===== src/rtl/sprite_mover_if.sv =====
// Plotter-side bundle for sprite_mover: control inputs plus the pixel write port.
interface sprite_mover_if;
    logic       go;
    logic       pause;
    logic [2:0] colour_in;
    logic [7:0] x;
    logic [6:0] y;
    logic [2:0] colour;
    logic       writeEn;
    logic       busy;
    logic [2:0] current_state;

    // Driver of go/pause/colour, consumer of the pixel stream.
    modport master (
        output go, pause, colour_in,
        input  x, y, colour, writeEn, busy, current_state
    );

    // The animator itself.
    modport slave (
        input  go, pause, colour_in,
        output x, y, colour, writeEn, busy, current_state
    );
endinterface


===== src/rtl/sprite_mover.sv =====
// Single-sprite animator: draw, hold, erase, step with edge bounce, repeat.
module sprite_mover #(
    parameter int unsigned SPRITE_W        = 8,
    parameter int unsigned SPRITE_H        = 8,
    parameter int unsigned SCREEN_W        = 160,
    parameter int unsigned SCREEN_H        = 120,
    parameter int unsigned TICKS_PER_FRAME = 833334,
    parameter int unsigned FRAMES_PER_STEP = 15,
    parameter int unsigned STEP            = 1,
    parameter int unsigned X_INIT          = 0,
    parameter int unsigned Y_INIT          = 0
) (
    input logic           CLOCK,
    input logic           resetn,
    sprite_mover_if.slave bus
);

    localparam int unsigned XMAX = SCREEN_W - SPRITE_W;
    localparam int unsigned YMAX = SCREEN_H - SPRITE_H;
    localparam int unsigned TW   = (TICKS_PER_FRAME > 1) ? $clog2(TICKS_PER_FRAME) : 1;
    localparam int unsigned FW   = (FRAMES_PER_STEP > 1) ? $clog2(FRAMES_PER_STEP) : 1;

    localparam logic [4:0]    CX_LAST    = 5'(SPRITE_W - 1);
    localparam logic [4:0]    CY_LAST    = 5'(SPRITE_H - 1);
    localparam logic [TW-1:0] TICK_LOAD  = TW'(TICKS_PER_FRAME - 1);
    localparam logic [FW-1:0] FRAME_LOAD = FW'(FRAMES_PER_STEP - 1);
    localparam logic [8:0]    XMAX_EXT   = 9'(XMAX);
    localparam logic [7:0]    XMAX_PX    = 8'(XMAX);
    localparam logic [7:0]    YMAX_EXT   = 8'(YMAX);
    localparam logic [6:0]    YMAX_PY    = 7'(YMAX);
    localparam logic [7:0]    STEP_PX    = 8'(STEP);
    localparam logic [6:0]    STEP_PY    = 7'(STEP);

    typedef enum logic [2:0] {
        StIdle  = 3'd0,
        StArm   = 3'd1,
        StDraw  = 3'd2,
        StWait  = 3'd3,
        StErase = 3'd4,
        StMove  = 3'd5
    } state_e;

    state_e        state_q, state_d;
    logic [7:0]    px_q, px_d;
    logic [6:0]    py_q, py_d;
    logic          dx_q, dx_d;
    logic          dy_q, dy_d;
    logic [4:0]    cx_q, cx_d;
    logic [4:0]    cy_q, cy_d;
    logic [TW-1:0] tick_q, tick_d;
    logic [FW-1:0] frame_q, frame_d;
    logic [2:0]    colour_q, colour_d;

    // One extra bit so a forward step near the edge cannot wrap before the compare.
    logic [8:0] px_fwd;
    logic [7:0] py_fwd;
    assign px_fwd = {1'b0, px_q} + {1'b0, STEP_PX};
    assign py_fwd = {1'b0, py_q} + {1'b0, STEP_PY};

    // State and datapath registers.
    always_ff @(posedge CLOCK or negedge resetn) begin
        if (!resetn) begin
            state_q  <= StIdle;
            px_q     <= 8'(X_INIT);
            py_q     <= 7'(Y_INIT);
            dx_q     <= 1'b1;
            dy_q     <= 1'b1;
            cx_q     <= '0;
            cy_q     <= '0;
            tick_q   <= TICK_LOAD;
            frame_q  <= FRAME_LOAD;
            colour_q <= '0;
        end else begin
            state_q  <= state_d;
            px_q     <= px_d;
            py_q     <= py_d;
            dx_q     <= dx_d;
            dy_q     <= dy_d;
            cx_q     <= cx_d;
            cy_q     <= cy_d;
            tick_q   <= tick_d;
            frame_q  <= frame_d;
            colour_q <= colour_d;
        end
    end

    // Next-state: sequencing, raster walk, frame timer and bounce step.
    always_comb begin
        state_d  = state_q;
        px_d     = px_q;
        py_d     = py_q;
        dx_d     = dx_q;
        dy_d     = dy_q;
        cx_d     = cx_q;
        cy_d     = cy_q;
        tick_d   = tick_q;
        frame_d  = frame_q;
        colour_d = colour_q;

        case (state_q)
            StIdle: begin
                if (bus.go) state_d = StArm;
            end
            StArm: begin
                if (!bus.go) begin
                    state_d  = StDraw;
                    colour_d = bus.colour_in;
                end
            end
            StDraw, StErase: begin
                if (cx_q == CX_LAST) begin
                    cx_d = '0;
                    if (cy_q == CY_LAST) begin
                        cy_d    = '0;
                        state_d = (state_q == StDraw) ? StWait : StMove;
                    end else begin
                        cy_d = cy_q + 5'd1;
                    end
                end else begin
                    cx_d = cx_q + 5'd1;
                end
            end
            StWait: begin
                // Counters run down to zero and reload, so they are ready for the next hold.
                if (!bus.pause) begin
                    if (tick_q == '0) begin
                        tick_d = TICK_LOAD;
                        if (frame_q == '0) begin
                            frame_d = FRAME_LOAD;
                            state_d = StErase;
                        end else begin
                            frame_d = frame_q - 1'b1;
                        end
                    end else begin
                        tick_d = tick_q - 1'b1;
                    end
                end
            end
            StMove: begin
                if (dx_q) begin
                    if (px_fwd >= XMAX_EXT) begin
                        px_d = XMAX_PX;
                        dx_d = 1'b0;
                    end else begin
                        px_d = px_fwd[7:0];
                    end
                end else if (px_q <= STEP_PX) begin
                    px_d = '0;
                    dx_d = 1'b1;
                end else begin
                    px_d = px_q - STEP_PX;
                end

                if (dy_q) begin
                    if (py_fwd >= YMAX_EXT) begin
                        py_d = YMAX_PY;
                        dy_d = 1'b0;
                    end else begin
                        py_d = py_fwd[6:0];
                    end
                end else if (py_q <= STEP_PY) begin
                    py_d = '0;
                    dy_d = 1'b1;
                end else begin
                    py_d = py_q - STEP_PY;
                end

                state_d  = StDraw;
                colour_d = bus.colour_in;
            end
            default: state_d = StIdle;
        endcase
    end

    // Pixel port and status, decoded straight from registered state.
    always_comb begin
        bus.x             = px_q + {3'b000, cx_q};
        bus.y             = py_q + {2'b00, cy_q};
        bus.writeEn       = (state_q == StDraw) || (state_q == StErase);
        bus.colour        = (state_q == StDraw) ? colour_q : 3'b000;
        bus.busy          = (state_q != StIdle) && (state_q != StArm);
        bus.current_state = state_q;
    end

endmodule


===== src/flat_wrapper.sv =====
// flat-port wrapper written by rule: the top's interface ports become plain ports
module sprite_mover_flat 
#(
    parameter int unsigned SPRITE_W        = 8,
    parameter int unsigned SPRITE_H        = 8,
    parameter int unsigned SCREEN_W        = 160,
    parameter int unsigned SCREEN_H        = 120,
    parameter int unsigned TICKS_PER_FRAME = 833334,
    parameter int unsigned FRAMES_PER_STEP = 15,
    parameter int unsigned STEP            = 1,
    parameter int unsigned X_INIT          = 0,
    parameter int unsigned Y_INIT          = 0
)
  (CLOCK, resetn, bus_go, bus_pause, bus_colour_in, bus_x, bus_y, bus_colour, bus_writeEn, bus_busy, bus_current_state);
  sprite_mover_if bus_i ();
  input logic CLOCK;
  input logic resetn;
  input wire logic [$bits(bus_i.go)-1:0] bus_go;
  input wire logic [$bits(bus_i.pause)-1:0] bus_pause;
  input wire logic [$bits(bus_i.colour_in)-1:0] bus_colour_in;
  output wire logic [$bits(bus_i.x)-1:0] bus_x;
  output wire logic [$bits(bus_i.y)-1:0] bus_y;
  output wire logic [$bits(bus_i.colour)-1:0] bus_colour;
  output wire logic [$bits(bus_i.writeEn)-1:0] bus_writeEn;
  output wire logic [$bits(bus_i.busy)-1:0] bus_busy;
  output wire logic [$bits(bus_i.current_state)-1:0] bus_current_state;
  assign bus_i.go = bus_go;
  assign bus_i.pause = bus_pause;
  assign bus_i.colour_in = bus_colour_in;
  assign bus_x = bus_i.x;
  assign bus_y = bus_i.y;
  assign bus_colour = bus_i.colour;
  assign bus_writeEn = bus_i.writeEn;
  assign bus_busy = bus_i.busy;
  assign bus_current_state = bus_i.current_state;
  sprite_mover #(.SPRITE_W(SPRITE_W), .SPRITE_H(SPRITE_H), .SCREEN_W(SCREEN_W), .SCREEN_H(SCREEN_H), .TICKS_PER_FRAME(TICKS_PER_FRAME), .FRAMES_PER_STEP(FRAMES_PER_STEP), .STEP(STEP), .X_INIT(X_INIT), .Y_INIT(Y_INIT)) u_core (.CLOCK(CLOCK), .resetn(resetn), .bus(bus_i));
endmodule

===== config.mk =====
export PLATFORM = asap7
export DESIGN_NAME = sprite_mover_flat
export DESIGN_NICKNAME = d
export VERILOG_FILES = /design/src/rtl/sprite_mover_if.sv /design/src/rtl/sprite_mover.sv /design/src/flat_wrapper.sv
export SDC_FILE = /design/constraint.sdc
export NUM_CORES = 1
export LEC_CHECK = 0
export BUFFER_PORTS_ARGS = -buffer_cell BUFx4_ASAP7_75t_R
export CAP_MARGIN = 10
export CORE_ASPECT_RATIO = 1.25
export CORE_MARGIN = 2.5
export CORE_UTILIZATION = 40
export CORNER = TC
export CTS_CLUSTER_SIZE = 14
export DETAILED_ROUTE_END_ITERATION = 16
export SLEW_MARGIN = 15
export SYNTH_ARGS = -nofsm -noshare
export SYNTH_HDL_FRONTEND = slang
export SYNTH_SLANG_ARGS = --single-unit
export TNS_END_PERCENT = 5

===== constraint.sdc =====
# times in ps, capacitances in fF
create_clock -name CLOCK -period 610 [get_ports CLOCK]
set_clock_uncertainty 10 [all_clocks]
set_input_delay 0 -clock CLOCK [delete_from_list [all_inputs] [get_ports CLOCK]]
set_output_delay 0 -clock CLOCK [all_outputs]
set_load 3 [all_outputs]

Word-level counts from Yosys, hierarchy flattened
Index checks and enable logic that the tools add are counted.

storage, ports and cells
  register bits = 57
  input port bits = 7
  output and inout port bits = 23
  logic and storage cells = 81

operators by class
  $add $sub $neg = 10
  magnitude comparators = 4
  equal/unequal tests = 15
  multiplexer cells = 28
  bitwise logic cells = 1
  reductions and logical operators = 13

operators with widths
  operator                                                                              number
  3-bit 2-to-1 mux                                                                      10
  8-bit 2-to-1 mux                                                                      3
  7-bit 2-to-1 mux                                                                      3
  20-bit logical NOT                                                                    1
  20-bit 2-to-1 mux                                                                     1
  20-bit by 1-bit subtractor with 20-bit output (second input constant)                 1
  3-bit one-hot mux with 5 select lines                                                 1
  5-bit by 1-bit adder with 5-bit output (second input constant)                        2
  5-bit by 3-bit equality test with 1-bit output (second input constant)                2
  5-bit 2-to-1 mux                                                                      2
  8-bit by 1-bit adder with 9-bit output (second input constant)                        1
  9-bit by 8-bit greater-or-equal comparator with 1-bit output (second input constant)  1
  7-bit by 1-bit adder with 8-bit output (second input constant)                        1
  8-bit by 5-bit adder with 8-bit output                                                1
  8-bit by 7-bit greater-or-equal comparator with 1-bit output (second input constant)  1
  8-bit by 1-bit less-or-equal comparator with 1-bit output (second input constant)     1
  2-bit by 1-bit inequality test with 1-bit output (second input constant)              4
  8-bit by 1-bit subtractor with 8-bit output (second input constant)                   1
  7-bit by 5-bit adder with 7-bit output                                                1
  7-bit by 1-bit less-or-equal comparator with 1-bit output (second input constant)     1
  7-bit AND reduction                                                                   1
  7-bit by 1-bit subtractor with 7-bit output (second input constant)                   1
  3-bit by 2-bit equality test with 1-bit output (second input constant)                2
  3-bit equality test (second input constant)                                           2
  other kinds (17)                                                                      26

Logic depth before layout (Yosys ltp)
Gate-level depths: netlist (run 1).

  depth in word-level cells = 5
  mapped depth = 11
  gate-level depth less buffers = 9

Worst setup path after synthesis (run 1)
Ideal clock, no wire load.

  kind = register to output
  from = reg u_core.px_q[0]
  to = out bus_x[7]
  arrival = 334.5 ps
  data required time = 600.0 ps
  setup slack = 265.5 ps
  stages on the path, launching flop included = 10
  buffers on the path = 1
  cells stage by stage = DFFASRHQNx1 -> BUFx2 -> NOR2x1 -> FAx1 -> MAJx2 -> MAJx2 -> INVx1 -> FAx1 -> OR3x1 -> XOR2x2

between the ends
  word-level cells in the longest chain between the ends = 1

RTL lines
  element                                 RTL line             RTL
  start, declared                         sprite_mover.sv:44   logic [7:0] px_q, px_d;
  start signal, assigned                  sprite_mover.sv:64   px_q <= 8'(X_INIT);
  start signal, assigned                  sprite_mover.sv:75   px_q <= px_d;
  8-bit by 5-bit adder with 8-bit output  sprite_mover.sv:177  bus.x = px_q + {3'b000, cx_q};
  end, declared                           flat_wrapper.sv:21   output wire logic [$bits(bus_i.x)-1:0] bus_x;

No other way between the ends.

Final worst setup path (run 1)
  from = reg u_core.px_q[1]
  to = out bus_x[7]

Same word-level chain as after synthesis.

==> key figures, run 1 <==
Global route
  – Largest net degree at the start of global routing: 42
  – GR Overflow Total: 0
  – Gr usage total: 4.61%
  – Number of global-route vias before repair: 3,506
  – First-pass GRT wire length: 1.72 mm

Synthesis
  – #FFs+latches synth: 57
  – Mapped Area: 55.2 µm²
  – Distinct cells, synth: 43
  – Post-synth top area share: 39.2%
  – Syn Inst Count: 386
  – Yosys warns: 1
  – Yosys top cell by area: DFFASRHQNx1
  – Seq/Total Area, Yosys: 39.2%
  – Avg Cell Area, Syn: 0.143 µm²
  – Top post-synthesis cells by area: DFFASRHQNx1 (39%), XNOR2x2 (8.1%), AO21x1 (4.4%)

Timing
  – Count of final hold-check violations: 0
  – Worst slew margin: 39.4%
  – Final setup fails: 0
  – Unrepaired setup endpoints after global routing: false
  – Actual slew at the worst max-slew pin: 194 ps
  – Slew Limit Fails: 0
  – FMAX: 2150 MHz
  – Final period util: 76.1%
  – Post-route setup TNS: 0 ps
  – Period minus WS final: 464 ps

Setup path
  – CP max-delay cell: DFFASRHQNx1
  – Arrival @ worst endpoint: 454 ps
  – Worst setup SP type: register
  – Largest stage delay, worst path: 91 ps
  – CP Cell Sequence: INVx1 -> FAx1 -> MAJx2 -> MAJx2 -> INVx1 -> FAx1 -> OR3x1 -> XOR2x2 -> BUFx4
  – Crit-path max FO: 10
  – Worst EP required: 600 ps
  – Element type at the critical path end: primary output
  – Critical path class: register to primary output

Route
  – DR top layer: M5
  – M2 wire length: 398 µm
  – Drt via density: 6.72
  – Average routed wire per standard cell: 1.86 µm
  – DR iter-0 viols: 117
  – Vias: 3,857
  – M4 Routed Length: 73 µm
  – Post-Route WL: 1.07 mm
  – Drt first pass iters: 4
  – Post-DRT Antenna Nets: 0
  – Routed wl M3: 568 µm
  – DRC: 0

Cells and area
  – Final net count: 488
  – Final cell count without fillers: 574
  – Diode count: 0
  – Most frequent cells in the layout: DFFASRHQNx1 (57), TIEHIx1 (57), INVx1 (39), BUFx4 (38)
  – Area delta synth->final: 16.7%
  – Filler Cell Count: 699
  – Share of cells above drive strength 1: 32.9%

Placed design
  – Hpwl dp: 766 µm
  – Placed cells: 541
  – Final GP Congestion: 0.560
  – Port Buf Inserts: 29

Clocking
  – CTS Hold Bufs: 17
  – Clk root buf: BUFx4
  – CTS Buf Count: 9
  – CTS tree: built
  – CTS-repair resized insts: 0
  – Clock buffer depth: 2
  – Post-CTS setup buffers: 0
  – H-tree level count: 3
  – Worst-Skew Late Latency: 62 ps
  – Sink Count: 57
  – Clock transition at path regs: 21 ps

Flow run
  – Max_cap viols: 0

Run status
  – Run status: complete, no violations

Hold path
  – Hold Path Class: primary input to register

Die
  – Starting Density: 41.7%
  – Die area: 281 µm²
  – Die height: 18.1 µm
  – Row count: 47
  – Die Span X: 15.5 µm
  – Io pins: 30
  – Core Footprint: 132 µm²

Pwr
  – Peak VDD IR: 1040 µV
  – Power per cell area: 2780 nW/µm²
  – Leak: 58.4 nW
## final cells by class
cell class | instances | area, µm² | share of cell area [%]
Multi-Input combinational cell | 262 | 29.5 | 45.8
Sequential cell | 57 | 21.6 | 33.6
Timing Repair Buffer | 46 | 4.20 | 6.52
Tap cell | 94 | 2.74 | 4.26
Tie cell | 57 | 2.49 | 3.87
Inverter | 42 | 1.97 | 3.06
Clock buffer | 13 | 1.65 | 2.56
Clock inverter | 3 | 0.248 | 0.385
## worst paths after layout
kind	start	endpoint	slack (ps)	depth (start not counted)
min reg2reg	u_core.frame_q[3]$_DFFE_PN1P_	u_core.frame_q[3]$_DFFE_PN1P_	48	1
min in group asynchronous	resetn	u_core.tick_q[0]$_DFFE_PN1P_	24	5
max	u_core.px_q[1]$_DFFE_PN0P_	bus_x[7]	146	9
min	bus_colour_in[1]	u_core.colour_q[1]$_DFFE_PN0P_	5	5
max reg2reg	u_core.bus.current_state[1]$_DFFE_PN0P_	u_core.px_q[2]$_DFFE_PN0P_	251	5
max in group asynchronous	resetn	u_core.dy_q$_DFFE_PN1P_	482	5
## metal layers
layer	vias up	global-route usage, %
M7	-	0
M6	0	0
M5	0	1.28
M4	30	1.38
M3	183	10.0
M2	2195	9.49
M1	1449	-
## registers in the layout, indices dropped and copies added (netlist names)
register	flops
u_core.cx_q	5
u_core.dx_q	1
u_core.dy_q	1
u_core.bus.current_state	3
u_core.cy_q	5
u_core.px_q	8
u_core.colour_q	3
u_core.tick_q	20
u_core.py_q	7
u_core.frame_q	4
## worst max-delay path: cells and delay by family (launching register included)
family                     cells  cell delay, ps
adders and majority gates      4             140
DFF                            1              91
buffers and inverters          3              83
and+or+nand+nor                1              41
xor gates and xnor gates       1              35
## power by group
group / internal (mW) / total, mW / switching, mW
registers: 0.0771 / 0.0771 / 0
clock network: 0.0517 / 0.0943 / 0.0427
logic: 0.00212 / 0.00758 / 0.00542
## stage by stage
step                utilization [%]  power [mW]  hold slack, ps  setup WS, ps  cell area (µm²)
CTS                            48.7       0.181            3.19           143             64.4
global placement               46.3      0.0855            22.4           219             61.3
global route                   48.7       0.185            1.82           128             64.4
detailed placement             46.3      0.0854            22.7           214             61.3
finish                         48.7       0.179            5.24           146             64.4
floorplan                         -      0.0819           -36.7           265             57.6
## synth_stat cells
cell,number
INVx2,2
AOI21x1,7
AND2x2,22
AO32x1,3
AO22x1,1
MAJx2,4
FAx1,6
AOI211x1,1
DFFASRHQNx1,57
BUFx4f,1
AND5x1,8
OR2x2,4
NAND2x1,13
BUFx2,19
AND3x4,1
INVx8,1
AND4x2,5
OR4x1,8
OA21x2,13
AO21x1,28
OR5x1,3
OR5x2,2
AND3x1,27
XNOR2x2,28
XOR2x1,1
INVx1,39
NOR2x1,16
BUFx6f,1
OA211x2,6
NOR3x1,1
AO221x1,7
XNOR2x1,3
OAI22x1,2
OR3x1,13
OAI21x1,5
TIEHIx1,1
BUFx12f,1
OA31x2,1
AND4x1,14
OA33x2,1
BUFx3,2
NAND3x1,2
XOR2x2,6
## logic make-up after synthesis
family,share of synthesized area (%)
fa+ha+maj,3.17
buf+inv,7.34
simple gates,24.2
xor+xnor,11.1
other cells,0.0793
compound gates,14.9
flops,39.2
No activity file was read; power rests on OpenSTA's default activity.
==> run 2: changes to the inputs <==
--- a/config.mk
+++ b/config.mk
@@ -5,6 +5,7 @@
 export SDC_FILE = /design/constraint.sdc
 export NUM_CORES = 1
 export LEC_CHECK = 0
+export ABC_AREA = 1
 export BUFFER_PORTS_ARGS = -buffer_cell BUFx4_ASAP7_75t_R
 export CAP_MARGIN = 10
 export CORE_ASPECT_RATIO = 1.25
==> constraint.sdc (replaced) <==
# times in ps, capacitances in fF
create_clock -name CLOCK -period 480 [get_ports CLOCK]
set_clock_uncertainty 10 [all_clocks]
set_input_delay 0 -clock CLOCK [delete_from_list [all_inputs] [get_ports CLOCK]]
set_output_delay 0 -clock CLOCK [all_outputs]
set_load 3 [all_outputs]
==> run 2 against run 1 <==
  * Sequential power rose to 3.2 times the previous value
  * Non-clock buffer count did not move
  * Final area rose by 11%
  * Clock-buffer cell count rose by 2
  * Cell count rose by 12%
  * Routed wire length rose by 2.3%
  * Sequential cell count did not move
  * Combinational power rose to 68 times the previous value
  * Critical path type unchanged
  * Critical endpoint unchanged
  * Largest cell class unchanged
  * Highest routed layer unchanged
==> key figures, run 2 <==
Timing
  – Final period util: 91.2%
  – Worst hold margin: 8.02 ps (+2.78 ps)
  – Worst slew margin: 38.6% (-0.76 points)
  – Post-route setup TNS: 0 ps (unchanged)
  – Count of final hold-check violations: 0 (unchanged)
  – Slew Limit Fails: 0 (unchanged)
  – FMAX: 2290 MHz
  – Final setup fails: 0 (unchanged)
  – Unrepaired setup endpoints after global routing: false
  – Period minus WS final: 438 ps
  – Final worst slack: 42.5 ps (-103 ps)
  – Actual slew at the worst max-slew pin: 196 ps (+2.43 ps)

Synthesis
  – Fraction of registers with async set/reset: 100% (unchanged)
  – Yosys warns: 1 (unchanged)
  – Top post-synthesis cells by area: DFFASRHQNx1 (35%), XOR2x2 (9.7%), NAND2x1 (5.9%)
  – Simple-gate portion of the synthesized area: 27.6% (+3.3 points)
  – #FFs+latches synth: 57 (unchanged)
  – Distinct cells, synth: 37 (-14%)
  – Yosys top cell by area: DFFASRHQNx1
  – Syn Inst Count: 440 (+14%)
  – Most frequent cells after synthesis: DFFASRHQNx1 (57), INVx1 (49), NAND2x1 (41)
  – Primary FF master, synth: DFFASRHQNx1
  – Mapped Area: 61.2 µm² (+11%)
  – Avg Cell Area, Syn: 0.139 µm² (-2.8%)
  – Seq/Total Area, Yosys: 35.3% (-3.8 points)
  – Count leader, synth: DFFASRHQNx1
  – Largest family of logic cells by synthesized area: simple AND/OR/NAND/NOR gates
  – Post-synthesis adder-cell area fraction: 2.00% (-1.2 points)
  – Compound-Gate Fraction of Synth Area: 17.4% (+2.5 points)
  – Post-synth top area share: 35.3% (-3.8 points)
  – XOR/XNOR share of the synthesized area: 11.3% (+0.13 points)

Clocking
  – Clock transition at path regs: 21 ps (about the same)
  – CTS Buf Count: 9 (unchanged)
  – H-tree level count: 3 (unchanged)
  – CTS tree: built
  – Worst-Skew Late Latency: 62 ps (about the same)
  – CTS-repair resized insts: 0 (unchanged)
  – Clock buffer depth: 2 (unchanged)
  – Clk root buf: BUFx4
  – Sink Count: 57 (unchanged)

Placed design
  – Final GP Congestion: 0.505 (-9.9%)
  – Pre-CTS WS: 109 ps (-105 ps)
  – Port Buf Inserts: 29 (unchanged)
  – Hpwl dp: 818 µm (+6.9%)
  – Placed cells: 613 (+13%)
  – Cell area after placement: 68.5 µm² (+12%)

Route
  – Vias: 3,858 (+0.026%)
  – DR iter-0 viols: 87 (-26%)
  – Routed wl M3: 600 µm (+5.6%)
  – Post-Route WL: 1.09 mm (+2.3%)
  – M2 wire length: 414 µm (+4.0%)
  – M4 Routed Length: 49 µm (-33%)
  – Drt first pass iters: 2 (-2)
  – Post-DRT Antenna Nets: 0 (unchanged)
  – DRC: 0 (unchanged)
  – Average routed wire per standard cell: 1.69 µm (-8.9%)
  – Drt via density: 5.99 (-11%)

Pwr
  – Sw Pwr: 0.382 mW (+690%)
  – Peak VDD IR: 5730 µV (+450%)
  – Sw Share: 43.1% (+16 points)
  – Pint: 0.505 mW (+290%)
  – Combinational Power Share: 57.7% (+54 points)
  – Seq pwr share: 27.6% (-15 points)
  – Power per cell area: 12,400 nW/µm² (+350%)
  – Leak: 52.6 nW (-10%)
  – Clock power frac: 14.7% (-38 points)

Setup path
  – Worst setup SP type: register
  – Arrival @ worst endpoint: 428 ps (-27 ps)
  – Critical path class: register to primary output
  – Element type at the critical path end: primary output
  – Worst EP required: 470 ps (-130 ps)
  – Crit-path max FO: 7 (-3)

Cells and area
  – Max reg flops: 20 (unchanged)
  – Diode count: 0 (unchanged)
  – Share of cells above drive strength 1: 31.6% (-1.3 points)
  – Final net count: 553 (+13%)
  – Design Area, Final: 71.6 µm² (+11%)
  – Final cell count without fillers: 644 (+12%)
  – Biggest regs: u_core.tick_q: 20 flops, u_core.px_q: 8 flops, u_core.py_q: 7 flops
  – Area delta synth->final: 17.1%
  – Most flop-heavy register: u_core.tick_q
  – Most frequent cells in the layout: DFFASRHQNx1 (57), TIEHIx1 (57), INVx1 (49), NAND2x1 (41), BUFx4 (38)

Die
  – Die Span X: 16.1 µm (+3.6%)
  – Die height: 18.8 µm (+3.8%)
  – Core Footprint: 149 µm² (+12%)
  – Io pins: 30 (unchanged)
  – Starting Density: 41.1% (-0.60 points)
  – Row count: 50 (+6.4%)
  – Die area: 302 µm² (+7.5%)

Global route
  – Number of global-route vias before repair: 3,763 (+7.3%)
  – Largest net degree at the start of global routing: 42 (unchanged)
  – Gr usage total: 4.50% (-0.11 points)
  – GR Overflow Total: 0 (unchanged)
  – First-pass GRT wire length: 1.83 mm (+6.6%)

Hold path
  – Hold Path Class: primary input to register

Flow run
  – Max_cap viols: 0 (unchanged)

Run status
  – Run status: complete, no violations
-- run 2: cell count changes after synthesis, sizes merged, moves of 18 or more --
| cell | previous run | this run |
|---|---|---|
| AOI21 | 7 | 25 |
| OAI21 | 5 | 30 |
| XOR2 | 7 | 37 |
| NOR2 | 16 | 42 |
| XNOR2 | 31 | 6 |
| NAND2 | 13 | 46 |
-- run 2: per-layer routing --
layer / share of wire (%) / vias up / track usage (%)
M1: - / 1541 / -
M2: 38 / 2188 / 9.48
M3: 55 / 102 / 9.80
M4: 4.5 / 27 / 1.25
M5: 2.2 / 0 / 1.11
M6: 0 / 0 / 0
M7: 0 / - / 0
-- run 2: critical path, stage by stage (launching register included) --
cell	delay, ps
DFFASRHQNx1	90
NOR2x1	31
FAx1	55
OAI22x1	23
OA22x2	32
FAx1	34
NOR2x1	26
NAND2x1	17
XOR2x2	29
BUFx4	28
-- run 2: kinds of logic after synthesis --
| logic type | Yosys count |
|---|---|
| other | 1 |
| AO/OA/AOI/OAI | 95 |
| XOR/XNOR | 43 |
| buffers and inverters | 72 |
| flip-flops | 57 |
| adder cells (fa/ha/maj) | 6 |
| AND/OR/NAND/NOR | 166 |
-- run 2: final timing paths --
| kind | end | depth (start not counted) | slack [ps] | start |
|---|---|---|---|---|
| worst min register to register | u_core.cy_q[3]$_DFFE_PN0P_ | 1 | 50 | u_core.cy_q[3]$_DFFE_PN0P_ |
| worst max-delay path | bus_x[7] | 9 | 42 | u_core.px_q[0]$_DFFE_PN0P_ |
| worst max register to register | u_core.tick_q[3]$_DFFE_PN0P_ | 7 | 135 | u_core.bus.current_state[1]$_DFFE_PN0P_ |
| min in group asynchronous | u_core.dy_q$_DFFE_PN1P_ | 5 | 24 | resetn |
| max in group asynchronous | u_core.dx_q$_DFFE_PN1P_ | 5 | 343 | resetn |
| worst min-delay path | u_core.colour_q[1]$_DFFE_PN0P_ | 5 | 8 | bus_colour_in[1] |
-- run 2: layout make-up --
class	instances	area, µm²
clock buffer	15	1.98
sequential	57	21.6
timing repair buffer	46	4.21
multi-input combinational	310	35.6
inverter	59	2.81
tap	100	2.92
fill	795	77.1
tie	57	2.49
-- run 2: what timing repair did --
item | CTS | global route
hold buffers | 16 | 0
endpoints found under the hold margin | 61 | 0
setup buffers | 0 | 0
-- run 2: power groups by stage --
stage	clock network [mW]	logic [mW]	registers, mW
finish	0.130	0.512	0.245
global route	0.137	0.540	0.250
CTS	0.131	0.520	0.246
detailed placement	0	0.512	0.250
global placement	0	0.511	0.248
floorplan	0	0.429	0.221
-- run 2: through the flow --
| stage | power [mW] | utilization (%) |
|---|---|---|
| 2_1_floorplan | 0.650 | - |
| 3_3_place_gp | 0.759 | 46.0 |
| 3_5_place_dp | 0.762 | 46.0 |
| 4_1_cts | 0.897 | 48.2 |
| 5_1_grt | 0.926 | 48.2 |
| 6_report | 0.886 | 48.2 |
==> run 3: changes to the inputs <==
==> constraint.sdc (replaced) <==
# times in ps, capacitances in fF
create_clock -name CLOCK -period 410 [get_ports CLOCK]
set_clock_uncertainty 10 [all_clocks]
set_input_delay 0 -clock CLOCK [delete_from_list [all_inputs] [get_ports CLOCK]]
set_output_delay 0 -clock CLOCK [all_outputs]
set_load 3 [all_outputs]
==> run 3 against run 2 <==
  * Combinational power increased by 24%
  * Register-to-register slack got worse by 66 ps
  * Routed wire length increased by 1.7%
  * Worst hold slack improved by 0.56 ps
  * First-iteration DRC count increased by 36%
  * Final area increased by 1.6%
  * Largest power group unchanged
  * Sequential cell count unchanged
  * Die area unchanged
  * Sequential power increased by 13%
  * Clock-buffer cell count increased by 1
  * Critical endpoint is now bus_y[5]
==> key figures, run 3 (synthesis gave the netlist of run 2 again) <==
Run status
  – Run status: complete, no violations

Pwr
  – Clock power frac: 14.4% (-0.3 points)
  – Total power: 1.07 mW (+20%)
  – Sw Share: 42.7% (-0.39 points)
  – Pint: 0.611 mW (+21%)
  – Combinational Power Share: 59.6% (+1.9 points)
  – Sw Pwr: 0.455 mW (+19%)
  – Power per cell area: 14,700 nW/µm² (+18%)
  – Peak VDD IR: 8250 µV (+44%)
  – Seq pwr share: 26.0% (-1.6 points)
  – Leak: 54.1 nW (+3.0%)

Setup path
  – Worst setup SP type: register
  – Worst Path Buf+Inv: 4 (+3)
  – Levels on crit path: 10 (+1)
  – CP most frequent cell: FAx1
  – Arrival @ worst endpoint: 383 ps (-45 ps)
  – Reg2Reg Setup Slack: 69 ps (-66 ps)
  – CP startpoint: u_core.cy_q[0]$_DFFE_PN0P_
  – R2r startpoint: u_core.bus.current_state[1]$_DFFE_PN0P_
  – Worst setup endpoint: bus_y[5]
  – CP max-delay cell: DFFASRHQNx1
  – CP Cell Sequence: INVx2 -> NAND2x1 -> OA21x2 -> OAI22x1 -> FAx1 -> INVx1 -> FAx1 -> BUFx3 -> XOR2x2 -> BUFx4
  – Crit-path max FO: 4 (-3)
  – Element type at the critical path end: primary output
  – R2r endpoint: u_core.tick_q[3]$_DFFE_PN0P_
  – Worst EP required: 400 ps (-70 ps)
  – Largest stage delay, worst path: 73 ps (-16 ps)
  – Reg2Reg Depth: 7 (unchanged)
  – Critical path class: register to primary output
  – CP top delay family: buffers and inverters

Global route
  – First-pass GRT wire length: 1.84 mm (+0.60%)
  – GR Overflow Total: 0 (unchanged)
  – Number of global-route vias before repair: 3,843 (+2.1%)
  – Largest net degree at the start of global routing: 43 (+2.4%)
  – Gr usage total: 4.56% (+0.057 points)

Timing
  – Final worst slack: 17.2 ps (-25.2 ps)
  – Count of final hold-check violations: 0 (unchanged)
  – Period minus WS final: 393 ps
  – Worst slew margin: 36.7% (-2.0 points)
  – FMAX: 2550 MHz
  – Slew Limit Fails: 0 (unchanged)
  – Final period util: 95.8%
  – Actual slew at the worst max-slew pin: 203 ps (+6.32 ps)
  – Final setup fails: 0 (unchanged)

Clocking
  – Worst-Skew Late Latency: 62 ps (about the same)
  – Sink Count: 57 (unchanged)
  – Clk root buf: BUFx4
  – Clock transition at path regs: 22 ps (about the same)
  – Clock buffer depth: 2 (unchanged)
  – CTS tree: built
  – CTS Buf Count: 9 (unchanged)
  – H-tree level count: 3 (unchanged)

Cells and area
  – Most flop-heavy register: u_core.tick_q
  – Diode count: 0 (unchanged)
  – Most frequent cells in the layout: DFFASRHQNx1 (57), TIEHIx1 (57), INVx1 (48), NAND2x1 (41), BUFx4 (38)
  – Area delta synth->final: 18.9%
  – Final net count: 565 (+2.2%)
  – Share of cells above drive strength 1: 33.6% (+2.0 points)
  – Max reg flops: 20 (unchanged)
  – Biggest regs: u_core.tick_q: 20 flops, u_core.px_q: 8 flops, u_core.py_q: 7 flops

Placed design
  – Pre-CTS WS: 51.8 ps (-56.9 ps)
  – Port Buf Inserts: 29 (unchanged)
  – Final GP Congestion: 0.494 (-2.1%)
  – Hpwl dp: 824 µm (+0.66%)

Hold path
  – Worst Hold Path Cells: 5 (unchanged)
  – Hold Path Class: primary input to register

Route
  – Vias: 3,931 (+1.9%)
  – Post-Route WL: 1.11 mm (+1.7%)
  – Drt via density: 5.98 (-0.12%)
  – Drt first pass iters: 2 (unchanged)
  – Average routed wire per standard cell: 1.69 µm (-0.27%)
  – DR iter-0 viols: 118 (+36%)
  – DRC: 0 (unchanged)
  – Post-DRT Antenna Nets: 0 (unchanged)

Die
  – Core Footprint: 149 µm² (unchanged)
  – Die area: 302 µm² (unchanged)
  – Die height: 18.8 µm (unchanged)
  – Row count: 50 (unchanged)
  – Die Span X: 16.1 µm (unchanged)
  – Starting Density: 41.1% (unchanged)
  – Io pins: 30 (unchanged)

Flow run
  – Max_cap viols: 0 (unchanged)
## run 3: worst min path at each step
stage	startpoint	end	slack, ps
after global placement	bus_colour_in[0]	u_core.colour_q[0]$_DFFE_PN0P_	25
after detailed placement	resetn	u_core.py_q[3]$_DFFE_PN0P_	25
after global routing	bus_colour_in[2]	u_core.colour_q[2]$_DFFE_PN0P_	5
after floorplan	resetn	u_core.dx_q$_DFFE_PN1P_	-37
after CTS	bus_colour_in[2]	u_core.colour_q[2]$_DFFE_PN0P_	6
final	bus_colour_in[2]	u_core.colour_q[2]$_DFFE_PN0P_	9
## run 3: metal layers
metal | wire length (µm) | global-route usage [%]
M2 | 410 | 9.40
M3 | 607 | 9.92
M4 | 58 | 1.05
M5 | 32 | 1.58
M6 | 0 | 0
M7 | 0 | 0
## run 3: per-stage QoR
| step | hold slack (ps) | cell area (µm²) | std cells | util [%] | TNS (ps) |
|---|---|---|---|---|---|
| 2_1_floorplan | -36.7 | 63.6 | 496 | - | 0 |
| 3_3_place_gp | 24.9 | 68.7 | 616 | 46.2 | 0 |
| 3_5_place_dp | 24.8 | 68.7 | 616 | 46.2 | 0 |
| 4_1_cts | 5.70 | 72.1 | 650 | 48.5 | 0 |
| 5_1_grt | 5.39 | 72.7 | 657 | 48.9 | -1.74 |
| 6_report | 8.59 | 72.7 | 657 | 48.9 | 0 |
## run 3: final cells by class
class	count	area (µm²)
Fill cell	806	76.0
Clock buffer	16	2.03
Multi-Input combinational cell	310	35.6
Inverter	59	2.83
Timing Repair Buffer	58	5.26
Tap cell	100	2.92
Sequential cell	57	21.6
Tie cell	57	2.49
## run 3: power groups by stage
stage	registers (mW)	clock network, mW	logic (mW)
4_1_cts	0.278	0.156	0.630
3_5_place_dp	0.284	0	0.614
3_3_place_gp	0.283	0	0.611
6_report	0.277	0.154	0.636
5_1_grt	0.281	0.161	0.669
2_1_floorplan	0.258	0	0.503
## run 3: what timing repair did
item                                    in CTS  in global routing
endpoints found under the hold margin       61                  0
endpoints found under the setup margin       2                  2
pin swaps                                    1                  4
setup buffers                                2                  7
cloned                                       0                  0
resized for setup                            0                  2
hold buffers                                16                  0
## run 3: tightest hold or removal path, delay by kind of cell
kind	cells	cell delay (ps)
buffers and inverters	4	73
AOI/OAI and AO/OA	1	22
